$ cat src/rtl/dc_fu_dma_pkg.sv
// ============================================================================
// dc_fu_dma_pkg : shared constants, FSM state type and log2 helper
// Revision: 1.0
// ============================================================================
`default_nettype none

package dc_fu_dma_pkg;

    localparam logic [1:0]  AXI_BURST_INCR = 2'b01;
    localparam int unsigned AXI_4K_BYTES   = 4096;

    typedef enum logic [1:0] {
        IDLE  = 2'd0,
        CALC  = 2'd1,
        REQ   = 2'd2,
        DRAIN = 2'd3
    } state_t;

    function automatic int unsigned log2_int(input int unsigned value);
        int unsigned v;
        int unsigned r;
        v = value;
        r = 0;
        while (v > 1) begin
            v = v >> 1;
            r = r + 1;
        end
        return r;
    endfunction

endpackage

`default_nettype wire

$ cat src/rtl/dc_fu_dma_burst_len_calc.sv
// ============================================================================
// dc_fu_dma_burst_len_calc : min(remaining, MAX_BURST_LEN, beats_to_4k)
// Revision: 1.0
// ============================================================================
`default_nettype none

module dc_fu_dma_burst_len_calc #(
    parameter int FETCH_WORD_COUNT_WIDTH = 16,
    parameter int MAX_BURST_LEN          = 16
) (
    input  logic [FETCH_WORD_COUNT_WIDTH-1:0] remaining,
    input  logic [12:0]                       beats_to_4k,
    output logic [8:0]                        len
);

    // Compare at a common width so a narrow word count never truncates the 4 KB limit.
    localparam int CMP_W = (FETCH_WORD_COUNT_WIDTH > 13) ? FETCH_WORD_COUNT_WIDTH : 13;
    localparam logic [CMP_W-1:0] MAX_LEN = CMP_W'(MAX_BURST_LEN);

    logic [CMP_W-1:0] rem_w;
    logic [CMP_W-1:0] b4k_w;
    logic [CMP_W-1:0] cap_w;

    always_comb begin
        rem_w = CMP_W'(remaining);
        b4k_w = CMP_W'(beats_to_4k);
        cap_w = (b4k_w < MAX_LEN) ? b4k_w : MAX_LEN;
        len   = 9'((rem_w < cap_w) ? rem_w : cap_w);
    end

endmodule

`default_nettype wire

$ cat src/rtl/dc_fu_dma_read_request_generator.sv
// ============================================================================
// dc_fu_dma_read_request_generator : splits fetch commands into 4 KB-safe AXI INCR reads
// Revision: 1.0
// ============================================================================
`default_nettype none

module dc_fu_dma_read_request_generator
    import dc_fu_dma_pkg::*;
#(
    parameter int ADDR_WIDTH             = 32,
    parameter int DATA_BYTES             = 16,
    parameter int FETCH_WORD_COUNT_WIDTH = 16,
    parameter int MAX_BURST_LEN          = 16
) (
    input  logic                              clk,
    input  logic                              nrst,
    input  logic                              en,
    input  logic                              cmd_valid,
    output logic                              cmd_ready,
    input  logic [ADDR_WIDTH-1:0]             cmd_addr,
    input  logic [FETCH_WORD_COUNT_WIDTH-1:0] cmd_word_count,
    output logic                              start_fetch,
    output logic [FETCH_WORD_COUNT_WIDTH-1:0] fetch_word_count,
    input  logic                              fetch_in_progress,
    output logic                              axi_arvalid,
    input  logic                              axi_arready,
    output logic [ADDR_WIDTH-1:0]             axi_araddr,
    output logic [7:0]                        axi_arlen,
    output logic [2:0]                        axi_arsize,
    output logic [1:0]                        axi_arburst,
    output logic                              busy
);

    localparam int unsigned             SIZE_LOG2  = log2_int(DATA_BYTES);
    localparam logic [ADDR_WIDTH-1:0]   ALIGN_MASK = ~(ADDR_WIDTH'(DATA_BYTES - 1));

    state_t                              state;
    state_t                              state_next;
    logic [ADDR_WIDTH-1:0]               cur_addr;
    logic [ADDR_WIDTH-1:0]               cur_addr_next;
    logic [FETCH_WORD_COUNT_WIDTH-1:0]   remaining;
    logic [FETCH_WORD_COUNT_WIDTH-1:0]   remaining_next;
    logic [FETCH_WORD_COUNT_WIDTH-1:0]   fetch_word_count_next;
    logic                                start_fetch_next;
    logic                                arvalid_next;
    logic [ADDR_WIDTH-1:0]               araddr_next;
    logic [7:0]                          arlen_next;
    logic [12:0]                         beats_to_4k;
    logic [8:0]                          burst_len;
    logic [8:0]                          issued_beats;

    // cur_addr is always beat-aligned, so the division is an exact shift.
    assign beats_to_4k  = 13'((13'(AXI_4K_BYTES) - {1'b0, cur_addr[11:0]}) >> SIZE_LOG2);
    assign issued_beats = {1'b0, axi_arlen} + 9'd1;

    dc_fu_dma_burst_len_calc #(
        .FETCH_WORD_COUNT_WIDTH (FETCH_WORD_COUNT_WIDTH),
        .MAX_BURST_LEN          (MAX_BURST_LEN)
    ) u_burst_len_calc (
        .remaining   (remaining),
        .beats_to_4k (beats_to_4k),
        .len         (burst_len)
    );

    assign cmd_ready   = nrst && en && !fetch_in_progress && (state == IDLE);
    assign busy        = (state != IDLE);
    assign axi_arsize  = 3'(SIZE_LOG2);
    assign axi_arburst = AXI_BURST_INCR;

    always_comb begin
        state_next            = state;
        cur_addr_next         = cur_addr;
        remaining_next        = remaining;
        fetch_word_count_next = fetch_word_count;
        start_fetch_next      = 1'b0;
        arvalid_next          = axi_arvalid;
        araddr_next           = axi_araddr;
        arlen_next            = axi_arlen;

        case (state)
            IDLE: begin
                if (cmd_valid && cmd_ready) begin
                    cur_addr_next         = cmd_addr & ALIGN_MASK;
                    remaining_next        = cmd_word_count;
                    fetch_word_count_next = cmd_word_count;
                    if (cmd_word_count != '0) begin
                        start_fetch_next = 1'b1;
                        state_next       = CALC;
                    end
                end
            end
            CALC: begin
                if (en) begin
                    araddr_next  = cur_addr;
                    arlen_next   = 8'(burst_len - 9'd1);
                    arvalid_next = 1'b1;
                    state_next   = REQ;
                end
            end
            REQ: begin
                // A pending request completes even with en low; the transition then waits for en.
                if (axi_arvalid) begin
                    if (axi_arready) begin
                        arvalid_next   = 1'b0;
                        cur_addr_next  = cur_addr + (ADDR_WIDTH'(issued_beats) << SIZE_LOG2);
                        remaining_next = remaining - FETCH_WORD_COUNT_WIDTH'(issued_beats);
                        if (en) begin
                            state_next = (remaining_next == '0) ? DRAIN : CALC;
                        end
                    end
                end else if (en) begin
                    state_next = (remaining == '0) ? DRAIN : CALC;
                end
            end
            DRAIN: begin
                if (en && !fetch_in_progress) begin
                    state_next = IDLE;
                end
            end
            default: state_next = IDLE;
        endcase
    end

    always_ff @(posedge clk or negedge nrst) begin
        if (!nrst) begin
            state            <= IDLE;
            cur_addr         <= '0;
            remaining        <= '0;
            fetch_word_count <= '0;
            start_fetch      <= 1'b0;
            axi_arvalid      <= 1'b0;
            axi_araddr       <= '0;
            axi_arlen        <= '0;
        end else begin
            state            <= state_next;
            cur_addr         <= cur_addr_next;
            remaining        <= remaining_next;
            fetch_word_count <= fetch_word_count_next;
            start_fetch      <= start_fetch_next;
            axi_arvalid      <= arvalid_next;
            axi_araddr       <= araddr_next;
            axi_arlen        <= arlen_next;
        end
    end

endmodule

`default_nettype wire

$ cat config.mk
export PLATFORM = ihp-sg13g2
export DESIGN_NAME = dc_fu_dma_read_request_generator
export DESIGN_NICKNAME = d
export VERILOG_FILES = /design/src/rtl/dc_fu_dma_pkg.sv /design/src/rtl/dc_fu_dma_burst_len_calc.sv /design/src/rtl/dc_fu_dma_read_request_generator.sv
export SDC_FILE = /design/constraint.sdc
export NUM_CORES = 1
export LEC_CHECK = 0
export ABC_AREA = 1
export BUFFER_PORTS_ARGS = -buffer_cell sg13g2_buf_1
export CORE_UTILIZATION = 56
export DETAILED_ROUTE_END_ITERATION = 10
export GPL_ROUTABILITY_DRIVEN = 0
export GPL_TIMING_DRIVEN = 0
export PLACE_DENSITY = 0.82
export RECOVER_POWER = 50
export SLEW_MARGIN = 40
export SYNTH_ARGS = -nofsm -noshare
export SYNTH_HDL_FRONTEND = slang
export SYNTH_SLANG_ARGS = --single-unit
$ cat constraint.sdc
create_clock -name clk -period 2.9 [get_ports clk]
set_clock_uncertainty 0.05 [all_clocks]
set_input_delay 0.145 -clock clk [delete_from_list [all_inputs] [get_ports clk]]
set_output_delay 0.145 -clock clk [all_outputs]
set_load 0.01 [all_outputs]
==> impl_metrics.yaml, run 1 <==
place:
  port_buffers: 105
  hpwl_mm: 19.2
  placed_cell_area_um2: 11300
power:
  power_mw: 6.25
  leakage_nw: 423
  p_per_area_nw_per_um2: 512
  vdd_drop_max_mv: 6.78
floorplanning:
  die_h_um: 170
  row_count: 35
  start_util_pct: 57.3
  num_io_pins: 119
  die_w_um: 170
  nWellTaps: 0
  coreArea_um2: 17800
  dieArea_um2: 28900
final_layout:
  multi_input_area_um2: 4480
  final_util_pct: 68.7
  diodes: 0
  syn_to_final_growth_pct: 19.8
  finalNetCount: 985
  seqCellArea_um2: 4750
  final_area_um2: 12200
  fillers: 852
  drive_above_1_share_pct: 4.56
worst_setup_path:
  cp-start-kind: "flop"
  reg2reg_depth: 22
  critical_path_class: "flop to flop"
  crit_path_end_kind: "flop"
  crit_path_start: "axi_arlen[0]$_DFFE_PN0P_"
  arrival_ns: 2.94
  crit_fanout: 8
  cp.required_ns: 3.06
  reg2reg_from: "axi_arlen[0]$_DFFE_PN0P_"
drt:
  antenna_left: 0
  first_pass_iters: 5
  drt-initial-drc-count: 430
  wl_per_cell_um: 25.8
  vias_per_cell: 6.21
  wirelength_mm: 24.3
  vias: 5858
  drc_errors: 0
logic_synthesis:
  synth-main-ff-cell: "dfrbpq_1"
  yosysTopAreaCell: "dfrbpq_1"
  ys_types: 32
  syn-cell-area_um2: 10200
  syn_area_per_cell_um2: 14.1
  ys_ff_latch: 97
  synthCells: 724
  synth_top_area_share_pct: 46.6
  yosysWarnings: 1
  synthTopCellsByArea: "dfrbpq_1, o21ai_1, nand2_1, inv_1, xnor2_1"
  ys_seq_area_share_pct: 46.6
clocking:
  clkTransAtPathRegs_ns: 0.04
  root_buffer: "buf_4"
  clk_path_buf_depth: 2
  cts.sinks: 97
  cts_tree: "done"
  cts.htree.levels: 4
  cts_buffers: 17
  clock_latency_ns: 0.33
status:
  status: "complete, but fails checks"
  violations: "fanout limit"
timing:
  min_period_over_period_pct: 96.1
  worst_slew_pin_slew_ns: 0.324
  drv_fanout: 1
  finalSetupViolCount: 0
  relSlewSlack_pct: 87.1
  timing.final.max_slew_violations: 0
  final.setup.tns_ns: 0
  fmax_mhz: 359
  hold_viol_final: 0
  fin_crit_ns: 2.79
job:
  cap_violations: 0
grt:
  grt_pass1_vias: 5606
  antenna_found_initial: 0
  grt_start_max_net_pins: 17
  grt_usage_pct: 11.4
  grt_pass1_wl_mm: 37.8
  grt-ovfl-total: 0
worst_hold_path:
  hp-class: "input pin to flop"
  hp-start: "cmd_addr[30]"
  whs_path_depth: 3
## state kept, by name, summed over array words and instances (netlist names)
register and flops:
cur_addr 28, start_fetch 1, axi_araddr 28, axi_arvalid 1, remaining 16, fetch_word_count 16, axi_arlen 5, state 2
## what timing repair did
| action | CTS | global route |
|---|---|---|
| setup endpoints to repair | 4 | 9 |
| setup buffers | 1 | 11 |
| hold endpoints to repair | 19 | 1 |
| pin swaps | 1 | 5 |
| gates resized for setup | 0 | 0 |
| hold buffers | 19 | 1 |
## per-layer routing
layer	track usage (%)	vias to the layer above	wire, µm
Metal5	0	-	0
Metal4	0.332	0	1720
Metal1	-	2868	-
Metal3	16.0	292	9970
Metal2	31.2	2698	12600
## critical path, cell delays in order, from the launching register on
cell and delay (ns):
dfrbpq_1 0.23, buf_16 0.10, nand3_1 0.15, nor2_2 0.16
inv_4 0.06, nand2_2 0.04, buf_8 0.10, xnor2_1 0.13
nor2_2 0.08, nand3_1 0.10, nand2_2 0.05, nand3_1 0.09
nand2_2 0.08, nand4_1 0.19, nor3_2 0.20, nand4_1 0.14
buf_2 0.12, nor3_2 0.17, buf_1 0.13, nand2_1 0.05
nand2_1 0.06, a21oi_1 0.08, o21ai_1 0.09
## layout by cell type (no fill, tap or decap), types with 19 or more instances in the layout
cell type	instances
nor2_1	37
inv_1	100
buf_1	200
a21o_1	20
nand3_1	22
buf_8	19
dfrbpq_1	97
dlygate4sd3_1	20
nand2_1	137
xnor2_1	29
o21ai_1	139
a21oi_1	38
## synth_stat cells (3+ instances only)
| library cell | instances |
|---|---|
| o21ai_1 | 139 |
| nand2_1 | 137 |
| dfrbpq_1 | 97 |
| inv_1 | 85 |
| buf_1 | 40 |
| a21oi_1 | 38 |
| nor2_1 | 37 |
| xnor2_1 | 29 |
| nand3_1 | 22 |
| a21o_1 | 20 |
| a22oi_1 | 11 |
| nand2b_1 | 11 |
| nand2_2 | 9 |
| nand4_1 | 7 |
| nor3_1 | 7 |
| nor2_2 | 4 |
| nor4_1 | 4 |
| xor2_1 | 4 |
| buf_8 | 3 |
| inv_2 | 3 |
| nand3b_1 | 3 |
## kinds of logic after synthesis
family,after synthesis,share of synthesized area (%)
and+or+nand+nor,245,19.4
AOI/OAI and AO/OA,210,19.7
buffers and inverters,136,9.27
DFF,97,46.6
xor gates and xnor gates,33,4.70
other,2,0.142
muxes,1,0.178
## final timing paths
path | end | slack [ns]
max in group asynchronous | fetch_word_count[3]$_DFFE_PN0P_ | 2.01
setup reg to reg | cur_addr[30]$_DFFE_PN0P_ | 0.11
min in group asynchronous | cur_addr[11]$_DFFE_PN0P_ | 0.16
hold reg to reg | axi_araddr[22]$_DFFE_PN0P_ | 0.24
setup / recovery | cur_addr[30]$_DFFE_PN0P_ | 0.11
hold / removal | cur_addr[30]$_DFFE_PN0P_ | 0.01
## final cells by class
class	count	area share [%]
buffer	45	3.45
inverter	91	4.29
multi-input combinational	489	36.7
timing repair buffer	181	12.3
sequential	97	38.9
clock buffer	17	3.21
clock inverter	15	0.668
tie	9	0.535
## metrics by stage
stage / setup slack, ns / cells / hold slack, ns
floorplan: 0.430 / 731 / 0.192
global placement: -0.960 / 836 / 0.225
detailed placement: -0.0627 / 880 / 0.229
CTS: 0.0276 / 932 / 0.00213
global route: -0.128 / 944 / 0.00137
finish: 0.114 / 944 / 0.0135
## power breakdown
group	total [mW]	internal [mW]	switching, mW
logic	2.53	0.932	1.60
registers	2.94	2.67	0.261
clock network	0.785	0.432	0.353
total	6.25	4.04	2.22
(Power assumes the default switching activity.)
==> inputs of run 2 (changes only) <==
CORE_UTILIZATION = 61   (was 56)
PLACE_DENSITY = 0.88   (was 0.82)
clock period = 3.24 ns   (was 2.9 ns; I/O delays follow)
==> run 2 against run 1 <==
Compared with the run above: the run still ends with fanout limit unresolved; sequential power down 11%; register-to-register slack better by 0.15 ns; total power down 10%; maximum frequency down 6.3%; global-route usage up 0.85 points; clock-buffer cell count unchanged; largest cell class unchanged.
==> impl_metrics.yaml, run 2 (synthesis results as in run 1) <==
grt:
  grt_start_max_net_pins: 17
  grt_pass1_vias: 5510
  grt-ovfl-total: 0
  antenna_found_initial: 0
  grt_pass1_wl_mm: 37.2
  grt_usage_pct: 12.3
timing:
  hold_ws_ns: 0.0152
  fin_ws_ns: 0.267
  relSlewSlack_pct: 87.8
  fin_crit_ns: 2.97
  timing.final.max_slew_violations: 0
  drv_fanout: 1
  finalSetupViolCount: 0
  min_period_over_period_pct: 91.7
  fmax_mhz: 336
  worst_slew_pin_slew_ns: 0.307
  grt_setup_unrepaired: "no"
  hold_viol_final: 0
worst_setup_path:
  arrival_ns: 3.14
  crit_path_end_kind: "flop"
  crit_slowest_cell: "nand4_1"
  critPathMostFrequentCell: "nand2_2"
  cp.required_ns: 3.41
  cp-start-kind: "flop"
  crit_fanout: 8
  critical_path_class: "flop to flop"
  cp_cell_sequence: "buf_16, nand3_1, nor2_2, inv_4, nand2_2, buf_8, xnor2_1, nor2_2, nand3_1, nand2_2, nand3_1, nand2_2, nand4_1, nor3_2, nand4_1, nor3_2, buf_8, nand2_2, xnor2_1, nor2_1, o21ai_1"
  crit_family: "simple AND/OR/NAND/NOR gates"
  worst-path-buf-inv: 4
  cp_slowest_stage_delay_ns: 0.30
clocking:
  cts.htree.levels: 4
  root_buffer: "buf_4"
  cts.sinks: 97
  cts_resized: 0
  clk_path_buf_depth: 2
  cts_tree: "done"
  clkTransAtPathRegs_ns: 0.04
  cts_buffers: 17
  clock_latency_ns: 0.34
floorplanning:
  nWellTaps: 0
  dieArea_um2: 27000
  start_util_pct: 63.5
  num_io_pins: 119
  coreArea_um2: 16000
  die_h_um: 164
  die_w_um: 164
  row_count: 33
power:
  vdd_drop_max_mv: 11.3
  swShare_pct: 35.9
  power_mw: 5.62
  p_int_mw: 3.60
  netSwitchingPower_mw: 2.02
  leakage_nw: 335
  p_per_area_nw_per_um2: 465
  clockPowerShare_pct: 12.7
  seqPwrFrac_pct: 46.7
  p_comb_share_pct: 40.6
place:
  port_buffers: 105
  pre_cts_slack_ns: 0.311
  hpwl_mm: 18.8
drt:
  metal3_length_mm: 9.80
  drc_errors: 0
  top_layer: "Metal5"
  antenna_left: 0
  wl_metal2_mm: 12.4
  vias: 5884
  first_pass_iters: 5
  vias_per_cell: 6.33
  wl_per_cell_um: 26.4
  wl_metal4_mm: 2.23
  wirelength_mm: 24.5
  drt-initial-drc-count: 485
final_layout:
  syn_to_final_growth_pct: 18.5
  diodes: 0
  final_common_cell: "buf_1"
  layout_common_cells: "buf_1, o21ai_1, nand2_1"
  top_regs: "axi_araddr: 28 flops, cur_addr: 28 flops"
  finalNetCount: 970
  drive_above_1_share_pct: 4.63
  final_util_pct: 75.3
status:
  status: "complete, but fails checks"
  violations: "fanout limit"
job:
  cap_violations: 0
worst_hold_path:
  hp-class: "input pin to flop"
[run 2: changes by cell type in the layout (fill, tap and decap cells not counted), sizes merged]
| cell | previous run | this run |
|---|---|---|
| buf | 222 | 211 |
| dlygate4sd3 | 20 | 16 |
[run 2: worst paths after layout]
path                                                  from                              end  slack (ns)  cells after the start
worst max-delay path              axi_arlen[0]$_DFFE_PN0P_         cur_addr[28]$_DFFE_PN0P_        0.27                     21
worst min-delay path                          cmd_addr[31]         cur_addr[31]$_DFFE_PN0P_        0.02                      5
worst max register to register    axi_arlen[0]$_DFFE_PN0P_         cur_addr[28]$_DFFE_PN0P_        0.27                     21
worst min register to register  axi_araddr[30]$_DFFE_PN0P_       axi_araddr[30]$_DFFE_PN0P_        0.24                      2
max in group asynchronous                             nrst  fetch_word_count[7]$_DFFE_PN0P_        2.17                      5
min in group asynchronous                             nrst          cur_addr[8]$_DFFE_PN0P_        0.32                      3
[run 2: layout make-up]
| cell class | count | area, µm² |
|---|---|---|
| sequential | 97 | 4750 |
| inverter | 91 | 524 |
| timing repair buffer | 166 | 1370 |
| tie | 9 | 65.3 |
| clock inverter | 15 | 81.6 |
| fill | 665 | 3960 |
| buffer | 45 | 421 |
| multi-input combinational | 489 | 4480 |
| clock buffer | 17 | 392 |
[run 2: repair_timing]
| action | in CTS | in global routing |
|---|---|---|
| endpoints found under the hold margin | 16 | 0 |
| setup endpoints to repair | 0 | 4 |
| setup buffers | 0 | 1 |
| hold buffers | 16 | 0 |
[run 2: through the flow]
step | cells | instance area [µm²] | TNS (ns)
after floorplan | 731 | 10200 | 0
after global placement | 836 | 11000 | -23.92
after detailed placement | 880 | 11300 | 0
after CTS | 928 | 12100 | 0
after global routing | 929 | 12100 | 0
final | 929 | 12100 | 0
[run 2: worst register-to-register path, stage by stage (launching register included)]
cell and delay [ns]:
dfrbpq_1 0.24, buf_16 0.11, nand3_1 0.18, nor2_2 0.17, inv_4 0.06, nand2_2 0.04, buf_8 0.10, xnor2_1 0.13
nor2_2 0.09, nand3_1 0.11, nand2_2 0.05, nand3_1 0.09, nand2_2 0.09, nand4_1 0.27, nor3_2 0.22, nand4_1 0.30
nor3_2 0.16, buf_8 0.12, nand2_2 0.06, xnor2_1 0.10, nor2_1 0.07, o21ai_1 0.06
[run 2: power groups by stage]
stage | sequential (mW) | clock [mW] | combinational (mW)
floorplan | 2.65 | 0 | 1.47
global placement | 2.63 | 0 | 2.03
detailed placement | 2.63 | 0 | 2.20
CTS | 2.62 | 0.713 | 2.24
global route | 2.66 | 0.761 | 2.50
finish | 2.63 | 0.714 | 2.28
[run 2: per-layer routing]
metal   global-route usage, %  vias to the layer above
Metal2                   33.3                     2675
Metal5                      0                        -
Metal3                   17.1                      361
Metal4                  0.627                       11
Metal1                      -                     2837
==> inputs of run 3 (changes only) <==
CORE_UTILIZATION = 45   (was 61)
PLACE_DENSITY = 0.68   (was 0.88)
==> run 3 against run 2 <==
Compared with the run above: the flow still finishes with violations (fanout limit); via count down 7.7%; first-iteration DRC count down 33%; total power up 6.3%; maximum frequency is 4.8% higher; largest power group unchanged.
==> impl_metrics.yaml, run 3 (synthesis results as in run 1) <==
final_layout:
  drive_above_1_share_pct: 4.71
  layout_common_cells: "buf_1, o21ai_1, nand2_1"
  top_regs: "axi_araddr: 28 flops, cur_addr: 28 flops"
  fin_cells: 913
  finalNetCount: 954
  syn_to_final_growth_pct: 19.3
  fillers: 1271
  diodes: 0
  final_common_cell: "buf_1"
floorplanning:
  coreArea_um2: 22100
  dieArea_um2: 34400
  start_util_pct: 46.0
  die_h_um: 186
  row_count: 39
  num_io_pins: 119
  nWellTaps: 0
  die_w_um: 186
worst_hold_path:
  hp-class: "input pin to flop"
drt:
  wirelength_mm: 24.0
  first_pass_iters: 5
  wl_per_cell_um: 26.3
  drt-initial-drc-count: 323
  metal3_length_mm: 10.6
  vias_per_cell: 5.95
  vias: 5431
  antenna_left: 0
  drc_errors: 0
  wl_metal4_mm: 1.16
  wl_metal2_mm: 12.3
clocking:
  cts.htree.levels: 4
  clk_path_buf_depth: 2
  cts_hold_buffers: 0
  clkTransAtPathRegs_ns: 0.03
  cts_buffers: 17
  root_buffer: "buf_8"
  clock_latency_ns: 0.31
  cts_tree: "done"
  cts.sinks: 97
place:
  dp_cells: 878
  hpwl_mm: 19.4
  pre_cts_slack_ns: 0.298
  port_buffers: 105
grt:
  grt_pass1_vias: 5463
  grt_pass1_wl_mm: 36.9
  grt_start_max_net_pins: 17
  grt-ovfl-total: 0
  antenna_found_initial: 0
  grt_usage_pct: 9.53
timing:
  fmax_mhz: 353
  grt_setup_unrepaired: "no"
  hold_viol_final: 0
  timing.final.max_slew_violations: 0
  fin_crit_ns: 2.84
  finalSetupViolCount: 0
  drv_fanout: 1
  fin_ws_ns: 0.404
  min_period_over_period_pct: 87.5
  final.setup.tns_ns: 0
  relSlewSlack_pct: 88.0
  worst_slew_pin_slew_ns: 0.301
power:
  leakage_nw: 688
  vdd_drop_max_mv: 8.69
  power_mw: 5.98
  p_per_area_nw_per_um2: 491
status:
  status: "complete, but fails checks"
  violations: "fanout limit"
worst_setup_path:
  cp-start-kind: "flop"
  critical_path_class: "flop to flop"
  crit_fanout: 8
  cp.required_ns: 3.38
  arrival_ns: 2.98
  crit_path_end_kind: "flop"
job:
  cap_violations: 0
-- run 3: cell count changes in the layout (fill, tap and decap cells not counted), sizes merged --
cell         delta
dlygate4sd3    -16
-- run 3: what timing repair did --
action	4_1_cts	5_1_grt
setup buffers	0	3
endpoints found under the setup margin	0	2
resized for setup	0	0
-- run 3: layout make-up --
cell class                 count  area [µm²]  area share [%]
tie                            9        65.3           0.537
sequential                    97        4750            39.1
clock buffer                  17         749            6.16
clock inverter                15        81.6           0.671
multi-input combinational    489        4480            36.8
timing repair buffer         150        1090            8.96
inverter                      91         524            4.31
buffer                        45         421            3.46
-- run 3: worst paths after layout --
kind | startpoint | endpoint | slack, ns | cells after the start
worst min-delay path | cmd_word_count[4] | fetch_word_count[4]$_DFFE_PN0P_ | 0.02 | 3
max in group asynchronous | nrst | cur_addr[15]$_DFFE_PN0P_ | 2.14 | 5
worst max register to register | axi_arlen[0]$_DFFE_PN0P_ | cur_addr[31]$_DFFE_PN0P_ | 0.40 | 22
min in group asynchronous | nrst | cur_addr[7]$_DFFE_PN0P_ | 0.21 | 2
worst min register to register | axi_araddr[18]$_DFFE_PN0P_ | axi_araddr[18]$_DFFE_PN0P_ | 0.23 | 2
worst max-delay path | axi_arlen[0]$_DFFE_PN0P_ | cur_addr[31]$_DFFE_PN0P_ | 0.40 | 22
-- run 3: metal layers --
layer | vias up | part of all wire, % | track usage, %
Metal2 | 2467 | 51 | 24.0
Metal1 | 2795 | - | -
Metal4 | 4 | 4.8 | 0.326
Metal3 | 165 | 44 | 14.7
Metal5 | - | 0.071 | 0
-- run 3: stage by stage --
| stage | util, % | hold slack [ns] | instance area (µm²) |
|---|---|---|---|
| 6_report | 54.9 | 0.0236 | 12200 |
| 2_1_floorplan | - | 0.209 | 10200 |
| 4_1_cts | 54.8 | 0.000644 | 12100 |
| 5_1_grt | 54.9 | 0.0107 | 12200 |
| 3_5_place_dp | 51.1 | 0.230 | 11300 |
| 3_3_place_gp | 49.7 | 0.227 | 11000 |
-- run 3: worst max-delay path, stage by stage, from the launching register on --
cell	delay (ns)
dfrbpq_1	0.23
buf_16	0.10
nand3_1	0.16
nor2_2	0.17
inv_4	0.06
nand2_2	0.04
buf_8	0.10
xnor2_1	0.12
nor2_2	0.08
nand3_1	0.12
nand2_2	0.06
nand3_1	0.09
nand2_2	0.07
nand4_1	0.24
nor3_2	0.20
nand4_1	0.14
buf_2	0.12
nor3_2	0.20
nand3_1	0.15
nand2_1	0.06
nand3_1	0.07
nand2_1	0.05
nand2_1	0.04
-- run 3: power by group --
part	switching (mW)	internal [mW]
clock network	0.381	0.754
logic	1.41	0.813
registers	0.222	2.40
